===== src/rtl/timer_pkg.sv =====
// Shared types and limits for the multi-channel stopwatch/countdown timer bank.
// No logic, no latency.
// No flow control; these are compile-time definitions only.
package timer_pkg;

    typedef enum logic [1:0] {
        ST_IDLE    = 2'd0,
        ST_RUNNING = 2'd1,
        ST_STOPPED = 2'd2
    } tmr_state_e;

    localparam int CS_MAX  = 99;
    localparam int SEC_MAX = 59;
    localparam int MIN_MAX = 59;

    // One channel's time value, most significant field first.
    typedef struct packed {
        logic [7:0] hours;
        logic [7:0] minutes;
        logic [7:0] seconds;
        logic [7:0] centisec;
    } tm_t;

    // Channel-select width; a single channel still gets a 1-bit select.
    function automatic int ch_w(input int n);
        return (n <= 2) ? 1 : $clog2(n);
    endfunction

endpackage


===== src/rtl/timer_bank_if.sv =====
// Command and display bus of the timer bank.
// Commands are single-cycle pulses; display is combinational from registered state.
// No backpressure: every command pulse is accepted or dropped in the cycle it appears.
interface timer_bank_if
    import timer_pkg::*;
#(
    parameter int N_CH = 4
);
    localparam int CH_W = ch_w(N_CH);

    // command side
    logic [CH_W-1:0] sel;
    logic            start;
    logic            stop;
    logic            clear;
    logic            lap;
    logic            min_inc;
    logic            hour_inc;

    // display side
    logic [CH_W-1:0] rd_sel;
    logic            show_lap;
    logic [7:0]      hours;
    logic [7:0]      minutes;
    logic [7:0]      seconds;
    logic [7:0]      centisec;
    logic            lap_valid;

    modport master (
        output sel, start, stop, clear, lap, min_inc, hour_inc, rd_sel, show_lap,
        input  hours, minutes, seconds, centisec, lap_valid
    );

    modport slave (
        input  sel, start, stop, clear, lap, min_inc, hour_inc, rd_sel, show_lap,
        output hours, minutes, seconds, centisec, lap_valid
    );

endinterface


===== src/rtl/timer_channel.sv =====
// One timer channel: IDLE/RUNNING/STOPPED FSM, up/down time counter, lap snapshot, mode-edge detect.
// Commands take effect on the next clk_100Hz edge; outputs are straight from flops.
// No backpressure: conflicting commands are resolved by fixed priority, losers are dropped.
module timer_channel
    import timer_pkg::*;
#(
    parameter int HOUR_MAX   = 99,
    parameter int PRESET_MIN = 1
) (
    input  logic clk_100Hz,
    input  logic rst_n,
    input  logic start_i,
    input  logic stop_i,
    input  logic clear_i,
    input  logic lap_i,
    input  logic min_inc_i,
    input  logic hour_inc_i,
    input  logic down_mode_i,
    output tm_t  live_o,
    output tm_t  lap_o,
    output logic lap_vld_o,
    output logic running_o,
    output logic done_o
);

    localparam logic [7:0] CS_LIM   = 8'(CS_MAX);
    localparam logic [7:0] SEC_LIM  = 8'(SEC_MAX);
    localparam logic [7:0] MIN_LIM  = 8'(MIN_MAX);
    localparam logic [7:0] HOUR_LIM = 8'(HOUR_MAX);
    localparam tm_t        PRESET_T = {8'd0, 8'(PRESET_MIN), 8'd0, 8'd0};

    tmr_state_e state_q, state_d;
    tm_t        live_q, live_d;
    tm_t        lap_q, lap_d;
    logic       lap_vld_q, lap_vld_d;
    logic       done_q, done_d;
    logic       mode_q, mode_d;

    tm_t        up_nxt;
    tm_t        down_nxt;
    logic       live_zero;
    logic       mode_edge;

    // Add one centisecond with carry; the top hour wraps back to zero.
    function automatic tm_t tick_up(input tm_t t);
        tm_t r;
        r = t;
        if (t.centisec >= CS_LIM) begin
            r.centisec = 8'd0;
            if (t.seconds >= SEC_LIM) begin
                r.seconds = 8'd0;
                if (t.minutes >= MIN_LIM) begin
                    r.minutes = 8'd0;
                    r.hours   = (t.hours >= HOUR_LIM) ? 8'd0 : t.hours + 8'd1;
                end else begin
                    r.minutes = t.minutes + 8'd1;
                end
            end else begin
                r.seconds = t.seconds + 8'd1;
            end
        end else begin
            r.centisec = t.centisec + 8'd1;
        end
        return r;
    endfunction

    // Subtract one centisecond with borrow; caller guarantees a nonzero value.
    function automatic tm_t tick_down(input tm_t t);
        tm_t r;
        r = t;
        if (t.centisec != 8'd0) begin
            r.centisec = t.centisec - 8'd1;
        end else begin
            r.centisec = CS_LIM;
            if (t.seconds != 8'd0) begin
                r.seconds = t.seconds - 8'd1;
            end else begin
                r.seconds = SEC_LIM;
                if (t.minutes != 8'd0) begin
                    r.minutes = t.minutes - 8'd1;
                end else begin
                    r.minutes = MIN_LIM;
                    r.hours   = t.hours - 8'd1;
                end
            end
        end
        return r;
    endfunction

    assign up_nxt    = tick_up(live_q);
    assign down_nxt  = tick_down(live_q);
    assign live_zero = (live_q == '0);
    assign mode_edge = down_mode_i ^ mode_q;

    // Next-state: mode edge and clear reload, else FSM with counting, lap capture and setting.
    always_comb begin
        state_d   = state_q;
        live_d    = live_q;
        lap_d     = lap_q;
        lap_vld_d = lap_vld_q;
        done_d    = 1'b0;
        mode_d    = down_mode_i;

        if (mode_edge || clear_i) begin
            // Entering/leaving countdown or clearing always reloads the base value.
            state_d   = ST_IDLE;
            live_d    = down_mode_i ? PRESET_T : '0;
            lap_d     = '0;
            lap_vld_d = 1'b0;
        end else if (state_q == ST_RUNNING) begin
            if (stop_i) begin
                state_d = ST_STOPPED;
            end else begin
                // start outranks lap, so a simultaneous start suppresses the capture.
                if (lap_i && !start_i) begin
                    lap_d     = live_q;
                    lap_vld_d = 1'b1;
                end
                if (down_mode_i) begin
                    if (live_zero) begin
                        state_d = ST_STOPPED;
                    end else begin
                        live_d = down_nxt;
                        if (down_nxt == '0) begin
                            state_d = ST_STOPPED;
                            done_d  = 1'b1;
                        end
                    end
                end else begin
                    live_d = up_nxt;
                end
            end
        end else begin
            // A countdown with nothing left to count refuses to start.
            if (start_i && !stop_i && !(down_mode_i && live_zero)) begin
                state_d = ST_RUNNING;
            end
            // Manual setting of a paused countdown; fields wrap independently.
            if (down_mode_i && min_inc_i) begin
                live_d.minutes = (live_q.minutes >= MIN_LIM) ? 8'd0 : live_q.minutes + 8'd1;
            end
            if (down_mode_i && hour_inc_i) begin
                live_d.hours = (live_q.hours >= HOUR_LIM) ? 8'd0 : live_q.hours + 8'd1;
            end
        end
    end

    // Channel state registers; mode history clears so a held down_mode reloads after reset.
    always_ff @(posedge clk_100Hz or negedge rst_n) begin
        if (!rst_n) begin
            state_q   <= ST_IDLE;
            live_q    <= '0;
            lap_q     <= '0;
            lap_vld_q <= 1'b0;
            done_q    <= 1'b0;
            mode_q    <= 1'b0;
        end else begin
            state_q   <= state_d;
            live_q    <= live_d;
            lap_q     <= lap_d;
            lap_vld_q <= lap_vld_d;
            done_q    <= done_d;
            mode_q    <= mode_d;
        end
    end

    assign live_o    = live_q;
    assign lap_o     = lap_q;
    assign lap_vld_o = lap_vld_q;
    assign running_o = (state_q == ST_RUNNING);
    assign done_o    = done_q;

endmodule


===== src/rtl/timer_bank.sv =====
// Bank of N_CH independent timer channels with command decode and a display read mux.
// Commands act on the next clk_100Hz edge; display has zero-cycle latency from rd_sel/show_lap.
// No backpressure: out-of-range selects drop commands and read back as zero.
module timer_bank
    import timer_pkg::*;
#(
    parameter int N_CH       = 4,
    parameter int HOUR_MAX   = 99,
    parameter int PRESET_MIN = 1
) (
    input  logic            clk_100Hz,
    input  logic            rst_n,
    timer_bank_if.slave     bus,
    input  logic [N_CH-1:0] down_mode,
    output logic [N_CH-1:0] running,
    output logic [N_CH-1:0] done
);

    localparam int CH_W = ch_w(N_CH);

    tm_t             live [N_CH];
    tm_t             lap  [N_CH];
    logic [N_CH-1:0] lap_vld;
    tm_t             disp;
    logic            disp_lap_vld;

    for (genvar i = 0; i < N_CH; i++) begin : g_ch
        // A select beyond the last channel matches no channel, so its pulses vanish.
        logic hit;
        assign hit = (bus.sel == CH_W'(i));

        timer_channel #(
            .HOUR_MAX   (HOUR_MAX),
            .PRESET_MIN (PRESET_MIN)
        ) u_ch (
            .clk_100Hz   (clk_100Hz),
            .rst_n       (rst_n),
            .start_i     (bus.start    & hit),
            .stop_i      (bus.stop     & hit),
            .clear_i     (bus.clear    & hit),
            .lap_i       (bus.lap      & hit),
            .min_inc_i   (bus.min_inc  & hit),
            .hour_inc_i  (bus.hour_inc & hit),
            .down_mode_i (down_mode[i]),
            .live_o      (live[i]),
            .lap_o       (lap[i]),
            .lap_vld_o   (lap_vld[i]),
            .running_o   (running[i]),
            .done_o      (done[i])
        );
    end

    // Display mux: live or lap of rd_sel; invalid lap and unknown channels read zero.
    always_comb begin
        disp         = '0;
        disp_lap_vld = 1'b0;
        for (int i = 0; i < N_CH; i++) begin
            if (bus.rd_sel == CH_W'(i)) begin
                disp_lap_vld = lap_vld[i];
                if (bus.show_lap) begin
                    disp = lap_vld[i] ? lap[i] : '0;
                end else begin
                    disp = live[i];
                end
            end
        end
    end

    assign bus.hours     = disp.hours;
    assign bus.minutes   = disp.minutes;
    assign bus.seconds   = disp.seconds;
    assign bus.centisec  = disp.centisec;
    assign bus.lap_valid = disp_lap_vld;

endmodule


===== src/flat_wrapper.sv =====
// flat-port wrapper written by rule: the top's interface ports become plain ports
module timer_bank_flat import timer_pkg::*;
#(
    parameter int N_CH       = 4,
    parameter int HOUR_MAX   = 99,
    parameter int PRESET_MIN = 1
)
  (clk_100Hz, rst_n, down_mode, running, done, bus_sel, bus_start, bus_stop, bus_clear, bus_lap, bus_min_inc, bus_hour_inc, bus_rd_sel, bus_show_lap, bus_hours, bus_minutes, bus_seconds, bus_centisec, bus_lap_valid);
  timer_bank_if #(.N_CH(N_CH)) bus_i ();
  input  logic clk_100Hz;
  input  logic rst_n;
  input  logic [N_CH-1:0] down_mode;
  output logic [N_CH-1:0] running;
  output logic [N_CH-1:0] done;
  input wire logic [$bits(bus_i.sel)-1:0] bus_sel;
  input wire logic [$bits(bus_i.start)-1:0] bus_start;
  input wire logic [$bits(bus_i.stop)-1:0] bus_stop;
  input wire logic [$bits(bus_i.clear)-1:0] bus_clear;
  input wire logic [$bits(bus_i.lap)-1:0] bus_lap;
  input wire logic [$bits(bus_i.min_inc)-1:0] bus_min_inc;
  input wire logic [$bits(bus_i.hour_inc)-1:0] bus_hour_inc;
  input wire logic [$bits(bus_i.rd_sel)-1:0] bus_rd_sel;
  input wire logic [$bits(bus_i.show_lap)-1:0] bus_show_lap;
  output wire logic [$bits(bus_i.hours)-1:0] bus_hours;
  output wire logic [$bits(bus_i.minutes)-1:0] bus_minutes;
  output wire logic [$bits(bus_i.seconds)-1:0] bus_seconds;
  output wire logic [$bits(bus_i.centisec)-1:0] bus_centisec;
  output wire logic [$bits(bus_i.lap_valid)-1:0] bus_lap_valid;
  assign bus_i.sel = bus_sel;
  assign bus_i.start = bus_start;
  assign bus_i.stop = bus_stop;
  assign bus_i.clear = bus_clear;
  assign bus_i.lap = bus_lap;
  assign bus_i.min_inc = bus_min_inc;
  assign bus_i.hour_inc = bus_hour_inc;
  assign bus_i.rd_sel = bus_rd_sel;
  assign bus_i.show_lap = bus_show_lap;
  assign bus_hours = bus_i.hours;
  assign bus_minutes = bus_i.minutes;
  assign bus_seconds = bus_i.seconds;
  assign bus_centisec = bus_i.centisec;
  assign bus_lap_valid = bus_i.lap_valid;
  timer_bank #(.N_CH(N_CH), .HOUR_MAX(HOUR_MAX), .PRESET_MIN(PRESET_MIN)) u_core (.clk_100Hz(clk_100Hz), .rst_n(rst_n), .bus(bus_i), .down_mode(down_mode), .running(running), .done(done));
endmodule

===== config.mk =====
export PLATFORM = asap7
export DESIGN_NAME = timer_bank_flat
export DESIGN_NICKNAME = d
export VERILOG_FILES = /design/src/rtl/timer_pkg.sv /design/src/rtl/timer_bank_if.sv /design/src/rtl/timer_channel.sv /design/src/rtl/timer_bank.sv /design/src/flat_wrapper.sv
export SDC_FILE = /design/constraint.sdc
export NUM_CORES = 1
export LEC_CHECK = 0
export ABC_AREA = 1
export BUFFER_PORTS_ARGS = -buffer_cell BUFx2_ASAP7_75t_R
export CAP_MARGIN = 5
export CORE_MARGIN = 1
export CORE_UTILIZATION = 24
export CORNER = BC
export DETAILED_ROUTE_END_ITERATION = 6
export SLEW_MARGIN = 20
export SYNTH_ARGS = -nofsm -noshare
export SYNTH_HDL_FRONTEND = slang
export SYNTH_SLANG_ARGS = --single-unit

===== constraint.sdc =====
# times in ps, capacitances in fF
create_clock -name clk_100Hz -period 453 [get_ports clk_100Hz]
set_clock_uncertainty 15 [all_clocks]
set_input_delay 22.65 -clock clk_100Hz [delete_from_list [all_inputs] [get_ports clk_100Hz]]
set_output_delay 22.65 -clock clk_100Hz [all_outputs]
set_load 5 [all_outputs]

==> results_dict.tcl, run 1 <==
set metrics [dict create \
    grt_max_degree 91 \
    dr_wl_m3_um 4490 \
    path_class "flop to flop" \
    clock-root-buffer "BUFx8" \
    first_iter_violations 631 \
    dp_hpwl_um 6950 \
    postSynthCellCount 2649 \
    worstHoldEndpoint "u_core.g_ch[0].u_ch.mode_q" \
    r2r-end "u_core.g_ch[0].u_ch.live_o[10]" \
    drv_cap 0 \
    nNetsFinal 2946 \
    drive_above_1_share_pct 16.3 \
    port_buffers 57 \
    dr.pass1.iters 5 \
    rsz0062_at_grt "no" \
    required_ps 494 \
    finalSetupTns_ps 0 \
    grt_pass1_wl_um 13200 \
    p_leak_nw 185 \
    postCtsHoldBufs 33 \
    crit_path_max_fanout 16 \
    grt_pass1_vias 21300 \
    initial_core_util_pct 24.1 \
    crit_family "simple AND/OR/NAND/NOR gates" \
    min_path_cells 4 \
    holdCritPathClass "input pin to flop" \
    vdd_drop_max_uv 5130 \
    r2r-start "u_core.g_ch[0].u_ch.live_o[0]" \
    yosysWarnings 1 \
    drv_slew 0 \
    holdCritStartpoint "down_mode[0]" \
    num_vias 25600 \
    rows 136 \
    h-tree-depth 1 \
    yosys.area.top_type "DFFASRHQNx1" \
    insertion_delay_ps 71 \
    setup_viol 0 \
    finalPower_mw 5.96 \
    synth_area_leaders "DFFASRHQNx1, AO22x1, NAND2x1" \
    io_pins 58 \
    synthTopCellsByCount "INVx1, NAND2x1, DFFASRHQNx1" \
    grt_overflow 0 \
    drc 0 \
    cts_setup_buffers 0 \
    fmax_mhz 2510 \
    timing.final.crit_period_ps 398 \
    worst-r2r-setup-slack_ps 55 \
    synthMostInstantiatedCell "INVx1" \
    wl_um 9180 \
    ant_nets 0 \
    slowest_delay_ps 58 \
    critical_path_arrival_ps 439 \
    cts_tree "built" \
    crit_path_end_kind "flop" \
    yosysTopAreaCellShare_pct 32.2 \
    power_density_mw_per_mm2 16900 \
    fin_area_sq_um 353 \
    wl_m2_um 3530 \
    path_cells "NAND2x2 -> NOR2x1 -> NAND2x2 -> NOR3x1 -> NAND2x1 -> NOR2x1 -> AND2x2 -> NAND2x1 -> OAI21x1 -> INVx2 -> NAND2x1 -> NOR2x1 -> AO21x1" \
    routedWlPerCell_um 2.80 \
    place.gp.congestion 0.594 \
    worstSetupStartpointType "flop" \
    crit_slowest_cell "DFFASRHQNx1" \
    grt_usage_pct 6.97 \
    worst_pin_slew_ps 216 \
    r2r_cells 13 \
    worst-path-buf-inv 1 \
    die_w_um 38.8 \
    route.m4.wl_um 972 \
    syn_to_final_growth_pct 8.71 \
    antenna_cells 0 \
    synth_seq_cells 276 \
    yosysSeqAreaShare_pct 32.2 \
    clk_pin_slew_ps 14 \
    placed_cell_area_sq_um 344 \
    die_area_sq_mm 0.00151 \
    die_h_um 38.8 \
    synth_flop_cell "DFFASRHQNx1" \
    cts_sinks 276 \
    core_sq_mm 0.00135 \
    relSlewSlack_pct 32.4 \
    finalHoldViolCount 0 \
    fin_crit_sh_pct 87.9 \
    ys_async_sr_fraction_pct 100 \
    cts_buffers 18 \
    viasPerCell 7.81 \
    syn-cell-area_sq_um 325 \
    synth_cell_types 40 \
    cts.path.max_buffers 3 \
    status "completed" \
    avgSynthCellArea_sq_um 0.123 \
]
[per-stage QoR]
stage	worst slack (ps)	std cells	utilization, %	hold WS [ps]
3_5_place_dp	62.9	3217	25.5	20.5
4_1_cts	62.8	3280	26.2	2.61
5_1_grt	38.7	3280	26.2	5.68
2_1_floorplan	118	2924	-	-9.25
3_3_place_gp	68.1	3217	25.5	20.6
6_report	54.8	3280	26.2	7.44
[cells by family after synthesis]
logic type | count (synthesis) | synth area share [%]
AO/OA/AOI/OAI | 763 | 26.8
XOR/XNOR | 95 | 4.69
buffers and inverters | 582 | 9.08
flip-flops | 276 | 32.2
other | 1 | 0.0135
AND/OR/NAND/NOR | 932 | 27.3
[report_power, final]
part / switching (mW) / internal (mW)
sequential: 0.255 / 0.888
combinational: 2.49 / 1.55
clock: 0.364 / 0.414
total: 3.11 / 2.85
[flip-flops by register name, indices dropped and copies added, names as in the netlist]
register and flops:
u_core.g_ch.u_ch.lap_vld_o 4, u_core.g_ch.u_ch.live_o 128, u_core.g_ch.u_ch.lap_o 128, u_core.g_ch.u_ch.done_o 4, u_core.g_ch.u_ch.state_q 8, u_core.g_ch.u_ch.mode_q 4
[routing by layer]
layer | share of wire, % | track usage [%] | up-vias
M7 | 0 | 0 | -
M6 | 0.065 | 0 | 0
M5 | 1.9 | 1.06 | 4
M4 | 11 | 1.53 | 117
M3 | 49 | 14.1 | 1685
M2 | 38 | 17.2 | 14600
M1 | - | - | 9188
[how the worst max path moves through the flow]
stage / startpoint / endpoint / cells past startpoint
2_1_floorplan: u_core.g_ch[2].u_ch.live_o[8] / u_core.g_ch[2].u_ch.live_o[8] / 15
3_3_place_gp: u_core.g_ch[0].u_ch.live_o[0] / u_core.g_ch[0].u_ch.live_o[10] / 13
3_5_place_dp: u_core.g_ch[0].u_ch.live_o[0] / u_core.g_ch[0].u_ch.live_o[9] / 13
4_1_cts: u_core.g_ch[0].u_ch.live_o[0] / u_core.g_ch[0].u_ch.live_o[9] / 13
5_1_grt: u_core.g_ch[0].u_ch.live_o[0] / u_core.g_ch[0].u_ch.live_o[9] / 13
6_report: u_core.g_ch[0].u_ch.live_o[0] / u_core.g_ch[0].u_ch.live_o[10] / 13
[placed cells by master, fill, tap and decap left out, types with 12 or more instances in the layout]
master,Yosys,final
AO32x1,87,87
NAND2x1,289,289
NOR3x1,23,23
AND4x1,14,14
OAI21x1,79,79
NOR2x1,265,265
INVx1,451,450
AOI21x1,52,52
OR4x1,20,20
AO22x1,201,201
AND3x1,97,97
BUFx16f,0,16
BUFx3,13,21
NAND3x1,39,39
BUFx2,113,91
DFFASRHQNx1,276,276
OA211x2,12,12
TIEHIx1,1,276
XOR2x2,92,92
OA21x2,55,55
NAND2x2,17,17
AO221x1,49,49
AO21x1,212,212
AND2x2,132,132
[final cells by class]
type | instances | area, sq um
flip-flops and latches | 276 | 105
clock buffers | 25 | 6.58
multi-input cells | 1790 | 191
fillers | 6074 | 997
clock inverters | 5 | 0.539
well taps | 341 | 9.94
tie cells | 276 | 12.1
inverters | 454 | 19.9
repair buffers | 113 | 8.86
[tightest hold or removal path: cells and delay by family]
family | cells | cell delay, ps
buffers and inverters | 4 | 79
Note: power is estimated with default switching activity, not from simulation.
==> run 2: changes to the inputs <==
BUFFER_PORTS_ARGS = -buffer_cell BUFx3_ASAP7_75t_R   (was -buffer_cell BUFx2_ASAP7_75t_R)
==> results_dict.tcl, run 2 (synthesized netlist as in run 1, its figures left out) <==
set metrics [dict create \
    die_h_um 38.8 \
    final_cell_mix "INVx1, NAND2x1, DFFASRHQNx1, TIEHIx1, NOR2x1" \
    holdCritPathClass "input pin to flop" \
    whs_ps 7.24 \
    status "completed" \
    viasPerCell 7.80 \
    setup_slack_ps 66.7 \
    finalHoldViolCount 0 \
    wl_um 9200 \
    layout_commonest_cell "INVx1" \
    power_density_mw_per_mm2 16900 \
    grt_overflow 0 \
    wl_m2_um 3580 \
    required_ps 492 \
    fin_crit_sh_pct 85.3 \
    drive_above_1_share_pct 16.4 \
    finalNonFillerCells 3286 \
    insertion_delay_ps 72 \
    first_iter_violations 672 \
    cts_tree "built" \
    drv_cap 0 \
    initial_core_util_pct 24.1 \
    antenna_cells 0 \
    pwr-share-clk_pct 12.9 \
    post-place-ws_ps 74.3 \
    cts.path.max_buffers 3 \
    nNetsFinal 2951 \
    num_vias 25600 \
    die_area_sq_mm 0.00151 \
    cts_buffers 19 \
    setup_viol 0 \
    core_sq_mm 0.00135 \
    rows 136 \
    rsz0062_at_grt "no" \
    place_inst 3216 \
    port_buffers 57 \
    critical_path_arrival_ps 425 \
    dp_hpwl_um 6950 \
    grt_max_degree 72 \
    grt_pass1_vias 21400 \
    power_switching_mw 3.14 \
    grt_usage_pct 7.02 \
    dr_wl_m3_um 4470 \
    route.m4.wl_um 925 \
    finalPower_mw 5.98 \
    die_w_um 38.8 \
    postCtsHoldBufs 38 \
    h-tree-depth 1 \
    ant_nets 0 \
    placed_cell_area_sq_um 345 \
    timing.final.crit_period_ps 386 \
    path_class "flop to flop" \
    p_comb_share_pct 68.0 \
    drv_slew 0 \
    place.gp.congestion 0.598 \
    dr.pass1.iters 6 \
    syn_to_final_growth_pct 9.08 \
    relSlewSlack_pct 43.9 \
    io_pins 58 \
    sw_frac_of_total_pct 52.5 \
    vdd_drop_max_uv 4480 \
    finalSetupTns_ps 0 \
    worstSetupStartpointType "flop" \
    routedWlPerCell_um 2.80 \
    cts_sinks 276 \
    fin_util_pct 26.3 \
    grt_pass1_wl_um 13300 \
    p_seq_share_pct 19.1 \
    internal_power_mw 2.84 \
    fmax_mhz 2590 \
    fin_area_sq_um 355 \
    crit_path_max_fanout 16 \
    cts_setup_buffers 0 \
    p_leak_nw 187 \
    crit_path_end_kind "flop" \
    clock-root-buffer "BUFx8" \
    drc 0 \
    clk_pin_slew_ps 14 \
    worst_pin_slew_ps 180 \
]
run 2: area by class of cell:
cell class | instances | area, sq um
timing repair buffer | 117 | 9.96
tie | 276 | 12.1
clock buffer | 22 | 5.98
inverter | 454 | 19.9
multi-input combinational | 1790 | 191
clock inverter | 10 | 1.25
tap | 341 | 9.94
sequential | 276 | 105
fill | 6054 | 996
run 2: routing by layer:
layer | part of all wire (%) | track usage [%]
M2 | 39 | 17.4
M3 | 49 | 14.1
M4 | 10 | 1.38
M5 | 2.4 | 1.30
M6 | 0 | 0
M7 | 0 | 0
run 2: final timing paths:
path | slack [ps] | end | cells after the start | start
max | 67 | u_core.g_ch[3].u_ch.live_o[28] | 11 | u_core.g_ch[3].u_ch.live_o[0]
min | 7 | u_core.g_ch[0].u_ch.live_o[7] | 5 | bus_clear
max reg2reg | 67 | u_core.g_ch[3].u_ch.live_o[28] | 11 | u_core.g_ch[3].u_ch.live_o[0]
min reg2reg | 29 | u_core.g_ch[3].u_ch.live_o[22] | 1 | u_core.g_ch[3].u_ch.live_o[22]
max in group asynchronous | 343 | u_core.g_ch[3].u_ch.live_o[24] | 6 | rst_n
min in group asynchronous | 11 | u_core.g_ch[0].u_ch.lap_o[21] | 6 | rst_n
run 2: power groups by stage:
stage	registers (mW)	clock network [mW]	logic [mW]
finish	1.14	0.771	4.07
global route	1.16	0.809	4.23
CTS	1.14	0.781	4.05
detailed placement	1.16	0	4.03
global placement	1.15	0	4.02
floorplan	1.07	0	3.65
run 2: worst max-delay path: stages, from the launching register on:
cell and delay [ps]:
DFFASRHQNx1 65, NAND2x2 26, NOR2x1 28, NAND2x2 39
NOR3x2 31, INVx2 19, NOR2x1 13, AND2x2 21
AO21x1 20, NOR2x1 45, OA21x2 26, AO21x1 11
